### config.mk
export PLATFORM = asap7
export DESIGN_NAME = regfile_wb_sched
export DESIGN_NICKNAME = d
export VERILOG_FILES = /design/src/rtl/regfile_wb_sched.sv
export SDC_FILE = /design/constraint.sdc
export NUM_CORES = 1
export LEC_CHECK = 0
export BUFFER_PORTS_ARGS = -buffer_cell BUFx3_ASAP7_75t_R
export CORE_ASPECT_RATIO = 1.5
export CORE_UTILIZATION = 46
export CORNER = TC
export DETAILED_ROUTE_END_ITERATION = 12
export HOLD_SLACK_MARGIN = 6.0
export PLACE_DENSITY = 0.72
export SYNTH_ARGS = -nofsm -noshare
export SYNTH_HDL_FRONTEND = slang
export SYNTH_SLANG_ARGS = --single-unit
### constraint.sdc
# times in ps, capacitances in fF
create_clock -name clk -period 290 [get_ports clk]
set_clock_uncertainty 10 [all_clocks]
set_input_delay 58 -clock clk [delete_from_list [all_inputs] [get_ports clk]]
set_output_delay 58 -clock clk [all_outputs]
set_load 0.5 [all_outputs]
### src/rtl/regfile_wb_sched.sv
// Register-file write-port scheduler: pipe writeback has priority, multi-cycle results queue in a FIFO.
// Optional starvation guard (wb_hold) is built when REGFILE_WB_STARVE_EN is defined.
module regfile_wb_sched #(
  parameter int DEPTH      = 2,
  parameter int STARVE_MAX = 4
) (
  input  logic        clk,
  input  logic        rst,
  input  logic        pipe_wr_en,
  input  logic [4:0]  pipe_wr_addr,
  input  logic [31:0] pipe_wr_data,
  input  logic        mc_issue,
  input  logic [4:0]  mc_issue_addr,
  input  logic        mc_valid,
  input  logic [4:0]  mc_addr,
  input  logic [31:0] mc_data,
  output logic        mc_ready,
  input  logic [4:0]  id_rs_addr,
  input  logic [4:0]  id_rt_addr,
  output logic        id_stall,
  output logic        wb_hold,
  output logic        rf_wr_en,
  output logic [4:0]  rf_wr_addr,
  output logic [31:0] rf_wr_data
);

  localparam int PW    = $clog2(DEPTH);
  localparam int CNT_W = PW + 1;

  logic [4:0]       addr_mem [DEPTH];
  logic [31:0]      data_mem [DEPTH];
  logic [PW-1:0]    wr_ptr_reg;
  logic [PW-1:0]    rd_ptr_reg;
  logic [CNT_W-1:0] count_reg;
  logic [CNT_W-1:0] count_next;
  logic [31:1]      pending_reg;
  logic [31:0]      pending;

  logic        empty;
  logic        full;
  logic        push;
  logic        pop;
  logic [4:0]  head_addr;
  logic [31:0] head_data;
  logic [4:0]  sel_addr;
  logic [31:0] sel_data;

  assign empty     = (count_reg == '0);
  assign full      = (count_reg == CNT_W'(DEPTH));
  assign mc_ready  = !full;
  assign push      = mc_valid && !full;
  assign pop       = !pipe_wr_en && !empty;
  assign head_addr = addr_mem[rd_ptr_reg];
  assign head_data = data_mem[rd_ptr_reg];

  // Write-port mux: the pipe always wins, the FIFO head only fills idle slots.
  always_comb begin
    sel_addr = 5'd0;
    sel_data = 32'd0;
    if (pipe_wr_en) begin
      sel_addr = pipe_wr_addr;
      sel_data = pipe_wr_data;
    end else if (pop) begin
      sel_addr = head_addr;
      sel_data = head_data;
    end
  end

  assign rf_wr_en   = rst && (pipe_wr_en || pop) && (sel_addr != 5'd0);
  assign rf_wr_addr = rst ? sel_addr : 5'd0;
  assign rf_wr_data = rst ? sel_data : 32'd0;

  always_ff @(posedge clk) begin
    if (push) begin
      addr_mem[wr_ptr_reg] <= mc_addr;
      data_mem[wr_ptr_reg] <= mc_data;
    end
  end

  always_comb begin
    count_next = count_reg;
    case ({push, pop})
      2'b10:   count_next = count_reg + CNT_W'(1);
      2'b01:   count_next = count_reg - CNT_W'(1);
      default: count_next = count_reg;
    endcase
  end

  always_ff @(posedge clk or negedge rst) begin
    if (!rst) begin
      wr_ptr_reg <= '0;
      rd_ptr_reg <= '0;
      count_reg  <= '0;
    end else begin
      if (push) wr_ptr_reg <= wr_ptr_reg + PW'(1);
      if (pop)  rd_ptr_reg <= rd_ptr_reg + PW'(1);
      count_reg <= count_next;
    end
  end

  // One flop per architectural register; a new issue overrides a same-edge retirement.
  genvar gi;
  generate
    for (gi = 1; gi < 32; gi++) begin : g_pend
      always_ff @(posedge clk or negedge rst) begin
        if (!rst)
          pending_reg[gi] <= 1'b0;
        else if (mc_issue && (mc_issue_addr == 5'(gi)))
          pending_reg[gi] <= 1'b1;
        else if (pop && (head_addr == 5'(gi)))
          pending_reg[gi] <= 1'b0;
      end
    end
  endgenerate

  assign pending  = {pending_reg, 1'b0};
  assign id_stall = pending[id_rs_addr] | pending[id_rt_addr];

`ifdef REGFILE_WB_STARVE_EN
  logic [3:0] starve_cnt_reg;
  logic       blocked;

  assign blocked = pipe_wr_en && !empty;

  always_ff @(posedge clk or negedge rst) begin
    if (!rst)
      starve_cnt_reg <= 4'd0;
    else if (!blocked)
      starve_cnt_reg <= 4'd0;
    else if (starve_cnt_reg != 4'(STARVE_MAX))
      starve_cnt_reg <= starve_cnt_reg + 4'd1;
  end

  // Raised in the blocked cycle that brings the count to STARVE_MAX so W idles the very next cycle.
  assign wb_hold = blocked && (starve_cnt_reg >= 4'(STARVE_MAX - 1));
`else
  assign wb_hold = 1'b0;
`endif

endmodule
==> results_dict.tcl, run 1 <==
set metrics [dict create \
    vias 7178 \
    ys_async_sr_fraction 0.321 \
    holdCritPathClass "in -> reg" \
    grt_max_degree 41 \
    arrival_ps 305 \
    max-slew-margin-rel 0.659 \
    ys.flop_type "DFFHQNx1" \
    drt_wl_total_um 2140 \
    dpl-instance-area_um2 105 \
    fin_crit_ps 373 \
    utilization 0.601 \
    path_cells "NAND2x1 > OA211x2 > OA33x2 > AO21x1 > AO221x1 > BUFx3" \
    numPortBuffers 133 \
    dp.cells 977 \
    tightest_slew_ps 109 \
    p_per_area_nw_per_um2 23200 \
    ys_seq_area_frac 0.396 \
    critPathTopFamily "compound AO/OA/AOI/OAI gates" \
    rsz0062_at_grt "yes" \
    cts-root-buf "BUFx4" \
    clock_path_buffers 2 \
    yosys_warnings 1 \
    crit_slowest_cell "DFFASRHQNx1" \
    num_rows 62 \
    reg2reg_depth 8 \
    dp_hpwl_um 1620 \
    dpl_worst_slack_ps -43.6 \
    largest_reg_flops 64 \
    diodes 0 \
    hold-path-endpoint "count_reg[1]$_DFFE_PN0P_" \
    synth_area_um2 88.1 \
    r2r-start "rd_ptr_reg$_DFFE_PN0P_" \
    r2r_end "pending[6]$_DFFE_PN0P_" \
    final_common_cell "BUFx3" \
    ir_drop_uv 8030 \
    crit_fanout 3 \
    ys_top_cells_by_area "DFFHQNx1 24%, DFFASRHQNx1 15%, AO21x1 12%, NAND2x1 10%, NOR2x1 7.6%" \
    p_leak_nw 90.0 \
    hold_viol 0 \
    yosys.cell_types.count 29 \
    numClockSinks 109 \
    min_delay_path_depth 3 \
    mostFrequentLayoutCells "169 x BUFx3, 118 x AO21x1, 103 x NAND2x1" \
    post-route-period-util 1.28 \
    grt_pass1_vias 7057 \
    max_freq_ghz 2.68 \
    io_pins 135 \
    grt.total_usage 0.102 \
    drc_errors 0 \
    yosysTopAreaCell "DFFHQNx1" \
    die_area_um2 252 \
    critPathLaunchType "register" \
    power_mw 2.63 \
    cpPeakStageDelay_ps 74 \
    worst-path-buf-inv 1 \
    hold_ws_ps 10.1 \
    synthesis.instances 693 \
    grt_pass1_wl_um 3370 \
    fin_setup_tns_ps -2848 \
    cts_tree "built" \
    overflow 0 \
    violations "negative setup slack" \
    viasPerCell 6.86 \
    start_util 0.469 \
    fin_area_um2 113 \
    gp_congestion 0.578 \
    fin_cells 1047 \
    numCtsBuffers 9 \
    die_w_um 13.3 \
    r2r_slack_ps 4 \
    status "finished, violations left" \
    synth_top_area_share 0.245 \
    h-tree-depth 3 \
    hp-start "mc_valid" \
    critical_path_depth 6 \
    routedWlPerCell_um 2.04 \
    path_clk_slew_ps 33 \
    drtIter0Drc 185 \
    maxCapViolations 0 \
    dr.pass1.iters 4 \
    path_class "reg -> out" \
    synth_seq_cells 109 \
    required_ps 222 \
    worst_slack_ps -82.5 \
    postSynthAreaPerCell_um2 0.127 \
    end_kind "output port" \
    clk_latency_ps 69 \
    maxSlewViolCount 0 \
    fin_nets 1013 \
    die_h_um 18.9 \
    ant_nets 0 \
    core_um2 188 \
    area_growth_pct 28.3 \
    drive_gt1_frac 0.366 \
    setup_viol 39 \
]
power by group:
part | internal [mW] | leakage [nW] | switching, mW | total [mW]
sequential | 0.830 | 23.7 | 0.189 | 1.02
combinational | 0.718 | 63.7 | 0.624 | 1.34
clock | 0.104 | 2.56 | 0.161 | 0.265
synthesized netlist by cell type (6+ instances only):
master	count
BUFx3	10
AO21x1	118
AND2x2	52
OA211x2	26
BUFx2	35
NOR2x1	77
AO32x1	33
DFFASRHQNx1	35
NAND2x1	103
AND4x1	6
DFFHQNx1	74
OAI21x1	32
OR3x1	14
AND3x1	7
INVx1	36
worst register-to-register path, stage delays in order (launching register included):
cell,delay (ps)
DFFASRHQNx1,66
BUFx6f,29
AND2x4,26
AO21x1,25
BUFx3,19
BUFx3,21
NOR2x1,37
AO21x1,34
OAI21x1,12
cells by family after synthesis:
| group | after synthesis | synth area share |
|---|---|---|
| xor gates and xnor gates | 4 | 0.00728 |
| DFF | 109 | 0.396 |
| buffers and inverters | 84 | 0.0634 |
| AOI/OAI and AO/OA | 228 | 0.267 |
| and+or+nand+nor | 266 | 0.266 |
| other | 2 | 0.000993 |
metal layers:
layer	vias up	routed length [µm]	global-route usage
M2	3877	714	0.201
M4	96	168	0.0240
M7	-	0	0
M1	2796	-	-
M6	0	0	0
M3	409	1160	0.235
M5	0	94	0.0342
what timing repair did:
item | CTS | global route
pin swaps | 13 | 8
hold endpoints to repair | 76 | 2
endpoints found under the setup margin | 54 | 40
setup buffers | 9 | 2
cloned | 3 | 0
gates resized for setup | 31 | 4
hold buffers | 39 | 2
worst max path at each step:
stage,startpoint,endpoint
finish,pending[15]$_DFFE_PN0P_,id_stall
global route,pending[19]$_DFFE_PN0P_,id_stall
CTS,pending[17]$_DFFE_PN0P_,id_stall
detailed placement,id_rt_addr[0],id_stall
global placement,id_rt_addr[0],id_stall
floorplan,id_rs_addr[0],id_stall
layout make-up:
| cell class | count | area (µm²) |
|---|---|---|
| Sequential cell | 109 | 34.8 |
| Fill cell | 973 | 75.0 |
| Clock inverter | 5 | 0.977 |
| Timing Repair Buffer | 228 | 21.0 |
| Multi-Input combinational cell | 498 | 47.9 |
| Inverter | 37 | 1.75 |
| Tie cell | 36 | 1.57 |
| Tap cell | 124 | 3.62 |
| Clock buffer | 10 | 1.36 |
(Power assumes the default switching activity.)
==> inputs of run 2 (changes only) <==
CORE_UTILIZATION = 40   (was 46)
PLACE_DENSITY = unset   (was 0.72)
REMOVE_ABC_BUFFERS = 1   (was unset)
==> results_dict.tcl, run 2 (synthesized netlist as in run 1, its figures left out) <==
set metrics [dict create \
    path_cells "BUFx6f > INVx8 > AOI21x1 > AND2x2 > OR5x1 > AND4x1 > BUFx3" \
    dp_hpwl_um 1700 \
    path_clk_slew_ps 32 \
    drt_wl_total_um 2280 \
    status "finished, violations left" \
    drtIter0Drc 136 \
    end_kind "output port" \
    io_pins 135 \
    critPathTopFamily "simple AND/OR/NAND/NOR gates" \
    vias 7250 \
    p_leak_nw 93.3 \
    fin_nets 1035 \
    maxSlewViolCount 0 \
    critPathLaunchType "register" \
    dr.max_layer_used "M5" \
    setup_viol 39 \
    cts_tree "built" \
    fin_setup_tns_ps -2769 \
    numClockSinks 109 \
    overflow 0 \
    num_rows 67 \
    power_mw 2.71 \
    dpl-instance-area_um2 106 \
    drive_gt1_frac 0.393 \
    viasPerCell 6.71 \
    clock_path_buffers 2 \
    final_common_cell "BUFx3" \
    die_area_um2 285 \
    holdCritPathClass "in -> async" \
    required_ps 222 \
    h-tree-depth 3 \
    ant_nets 0 \
    fin_area_um2 116 \
    path_class "reg -> out" \
    fin_crit_ps 373 \
    ir_drop_uv 5410 \
    largest_reg_flops 64 \
    worst-path-buf-inv 3 \
    numCtsBuffers 9 \
    grt_max_degree 44 \
    dp.cells 990 \
    arrival_ps 305 \
    max-slew-margin-rel 0.620 \
    hold_viol 0 \
    worst_slack_ps -83.2 \
    crit_slowest_cell "DFFASRHQNx1" \
    start_util 0.404 \
    grt.total_usage 0.0959 \
    area_growth_pct 31.7 \
    maxCapViolations 0 \
    m4_length_um 199 \
    rsz0062_at_grt "yes" \
    cts-root-buf "BUFx4" \
    post-route-period-util 1.29 \
    gp_congestion 0.586 \
    fillCellCount 1152 \
    drt-m2-wl_um 754 \
    die_w_um 14.1 \
    fin_cells 1080 \
    clk_latency_ps 69 \
    diodes 0 \
    core_um2 218 \
    dr.pass1.iters 4 \
    violations "negative setup slack" \
    die_h_um 20.2 \
    grt_pass1_wl_um 3490 \
    numPortBuffers 133 \
    mostFrequentLayoutCells "184 x BUFx3, 118 x AO21x1, 94 x NAND2x1" \
    tightest_slew_ps 122 \
    grt_pass1_vias 7136 \
    crit_fanout 9 \
    p_per_area_nw_per_um2 23400 \
    drc_errors 0 \
    m3_length_um 1220 \
    routedWlPerCell_um 2.11 \
    cpPeakStageDelay_ps 65 \
    max_freq_ghz 2.68 \
]
run 2: metal layers:
layer,global-route usage,up-vias
M7,0,-
M1,-,2841
M3,0.214,448
M4,0.0331,95
M2,0.185,3866
M6,0,0
M5,0.0315,0
run 2: worst paths after layout:
kind                                    startpoint                   endpoint  slack [ps]  cells past startpoint
setup / recovery            rd_ptr_reg$_DFFE_PN0P_                   rf_wr_en         -83                      7
hold / removal                                 rst   count_reg[0]$_DFFE_PN0P_           9                      2
setup reg to reg            rd_ptr_reg$_DFFE_PN0P_    pending[15]$_DFFE_PN0P_           2                      9
hold reg to reg            pending[14]$_DFFE_PN0P_    pending[14]$_DFFE_PN0P_          58                      2
max in group asynchronous                      rst    pending[23]$_DFFE_PN0P_         172                      3
min in group clk                       mc_data[28]  data_mem[1][28]$_DFFE_PP_           9                      3
run 2: layout make-up:
type                       count  area (µm²)  area share
multi-input combinational    498        48.4       0.417
sequential                   109        34.8       0.300
timing repair buffer         250        23.1       0.199
tap                          134        3.91      0.0337
inverter                      37        1.74      0.0150
tie                           36        1.57      0.0136
clock buffer                  11        1.43      0.0123
clock inverter                 5       0.991     0.00855
run 2: worst reg2reg max path, delay by kind of cell (launching register included):
family | cells | stage delay, ps
AO/OA/AOI/OAI | 3 | 54
buffers and inverters | 4 | 93
flip-flops | 1 | 65
AND/OR/NAND/NOR | 2 | 62
run 2: power breakdown:
part / leakage (nW) / total (mW) / internal [mW] / switching [mW]
sequential: 23.7 / 1.03 / 0.830 / 0.196
clock: 2.65 / 0.274 / 0.108 / 0.166
combinational: 66.9 / 1.41 / 0.767 / 0.643
total: 93.3 / 2.71 / 1.70 / 1.01
run 2: what timing repair did:
item / 4_1_cts / 5_1_grt
endpoints found under the setup margin: 40 / 53
hold buffers: 39 / 9
endpoints found under the hold margin: 77 / 10
resized for setup: 18 / 23
gates cloned: 0 / 4
pin swaps: 29 / 15
setup buffers: 14 / 8
run 2: metrics by stage:
stage                util  hold WS (ps)  worst slack (ps)
finish              0.532          8.71             -83.2
global route        0.532          6.02             -93.2
CTS                 0.518          7.68             -80.0
detailed placement  0.484          59.2             -42.3
global placement    0.484          58.0             -40.0
floorplan               -          26.8              -362
==> inputs of run 3 (changes only) <==
ABC_AREA = 1   (was unset)
==> results_dict.tcl, run 3 <==
set metrics [dict create \
    status "finished, violations left" \
    violations "negative setup slack" \
    area_growth_pct 27.5 \
    synth_area_um2 98.9 \
    num_rows 71 \
    numPortBuffers 133 \
    path_clk_slew_ps 32 \
    die_h_um 21.3 \
    cts-root-buf "BUFx4" \
    ant_nets 0 \
    drive_gt1_frac 0.356 \
    r2r_slack_ps 7 \
    start_util 0.403 \
    drt-m2-wl_um 861 \
    synth_most_common_cell "NOR2x1" \
    worst_slack_ps -68.6 \
    grt_pass1_vias 7225 \
    fillCellCount 1362 \
    r2r-start "rd_ptr_reg$_DFFE_PN0P_" \
    seq_area_um2 34.8 \
    holdCritPathClass "in -> async" \
    fin_area_um2 126 \
    drtIter0Drc 131 \
    viasPerCell 6.45 \
    max-slew-margin-rel 0.657 \
    die_w_um 14.8 \
    synthesis.instances 791 \
    p_per_area_nw_per_um2 21900 \
    mostFrequentLayoutCells "172 x BUFx3, 149 x NOR2x1, 85 x AO21x1" \
    postSynthAreaPerCell_um2 0.125 \
    clock_path_buffers 2 \
    m4_length_um 175 \
    diodes 0 \
    h-tree-depth 3 \
    end_kind "output port" \
    io_pins 135 \
    fin_crit_ps 359 \
    numClockSinks 109 \
    vias 7523 \
    yosys.cell_types.count 34 \
    ys_top_cells_by_count "175 x NOR2x1, 85 x AO21x1, 74 x DFFHQNx1" \
    dp.cells 1095 \
    fin_cells 1166 \
    post-route-period-util 1.24 \
    maxSlewViolCount 0 \
    grt.total_usage 0.0889 \
    maxCapViolations 0 \
    yosys_warnings 1 \
    utilization 0.514 \
    final_common_cell "BUFx3" \
    synth_seq_cells 109 \
    power_mw 2.76 \
    crit_start "rd_ptr_reg$_DFFE_PN0P_" \
    routedWlPerCell_um 2.00 \
    p_leak_nw 98.6 \
    ys_async_sr_fraction 0.321 \
    overflow 0 \
    core_um2 245 \
    multi_input_area_um2 58.3 \
    setup_viol 39 \
    grt_pass1_wl_um 3620 \
    tightest_slew_ps 110 \
    yosysTopAreaCell "DFFHQNx1" \
    drt_wl_total_um 2330 \
    critPathLaunchType "register" \
    gp_congestion 0.623 \
    numCtsBuffers 9 \
    hold_viol 0 \
    rsz0062_at_grt "yes" \
    arrival_ps 291 \
    drc_errors 0 \
    ys_seq_area_frac 0.352 \
    dpl_worst_slack_ps -10.3 \
    reg2reg_depth 8 \
    fin_nets 1114 \
    cts_tree "built" \
    dp_hpwl_um 1750 \
    dr.pass1.iters 6 \
    crit_fanout 14 \
    largest_reg_flops 64 \
    grt_max_degree 36 \
    ys.flop_type "DFFHQNx1" \
    clk_latency_ps 69 \
    synth_top_area_share 0.218 \
    m3_length_um 1210 \
    max_freq_ghz 2.79 \
    required_ps 222 \
    die_area_um2 315 \
    ys_top_cells_by_area "DFFHQNx1 22%, NOR2x1 15%, DFFASRHQNx1 13%, OAI21x1 8.0%, AO21x1 7.5%" \
    path_class "reg -> out" \
    ir_drop_uv 4690 \
    r2r_end "pending[11]$_DFFE_PN0P_" \
    dpl-instance-area_um2 116 \
]
==> run 3: critical path: stages (launching register included) <==
cell and delay (ps):
DFFASRHQNx1 80, BUFx3 34, BUFx6f 20, BUFx12f 24, NOR2x2 14, OAI21x1 11, AOI21x1 13, BUFx3 19
==> run 3: layout make-up <==
| cell class | instances | share of cell area |
|---|---|---|
| Sequential cell | 109 | 0.276 |
| Multi-Input combinational cell | 567 | 0.462 |
| Clock buffer | 11 | 0.00879 |
| Inverter | 57 | 0.0217 |
| Timing Repair Buffer | 240 | 0.183 |
| Tie cell | 36 | 0.0125 |
| Clock inverter | 4 | 0.00266 |
| Tap cell | 142 | 0.0328 |
==> run 3: cells by family (layout without fill, tap and decap cells) <==
| family | Yosys count | after routing | share of synthesized area |
|---|---|---|---|
| flip-flops | 109 | 109 | 0.352 |
| buffers and inverters | 115 | 312 | 0.0834 |
| AO/OA/AOI/OAI | 247 | 247 | 0.266 |
| XOR/XNOR | 5 | 5 | 0.00811 |
| other | 2 | 36 | 0.000884 |
| AND/OR/NAND/NOR | 313 | 315 | 0.289 |
==> run 3: repair_timing <==
item                                   CTS  global route
pin swaps                               23            13
setup buffers                           13             4
hold buffers                            38             0
resized for setup                       39            31
endpoints found under the hold margin   87             0
gates cloned                             2             2
setup endpoints to repair               55            51
==> run 3: report_power, final <==
part / leakage, nW / total (mW) / internal [mW] / switching [mW]
Clock: 1.66 / 0.222 / 0.0729 / 0.149
Combinational: 73.9 / 1.48 / 0.723 / 0.756
Sequential: 23.1 / 1.06 / 0.836 / 0.226
Total: 98.6 / 2.76 / 1.63 / 1.13
==> run 3: worst max path at each step <==
stage,endpoint
2_1_floorplan,rf_wr_en
3_3_place_gp,id_stall
3_5_place_dp,id_stall
4_1_cts,rf_wr_en
5_1_grt,rf_wr_data[2]
6_report,rf_wr_data[9]
==> run 3: per-stage QoR <==
step / TNS, ps / hold WS, ps
after floorplan: -22267 / 26.8
after global placement: -10.2 / 60.2
after detailed placement: -11.6 / 60.0
after CTS: -2506 / 6.25
after global routing: -2918 / 6.58
final: -2420 / 7.15
==> run 3: layer usage <==
metal / share of wire / vias up / track usage
M6: 0 / 0 / 0
M5: 0.037 / 0 / 0.0287
M3: 0.52 / 344 / 0.191
M2: 0.37 / 4037 / 0.183
M1: - / 3061 / -
M4: 0.075 / 81 / 0.0292
M7: 0 / - / 0
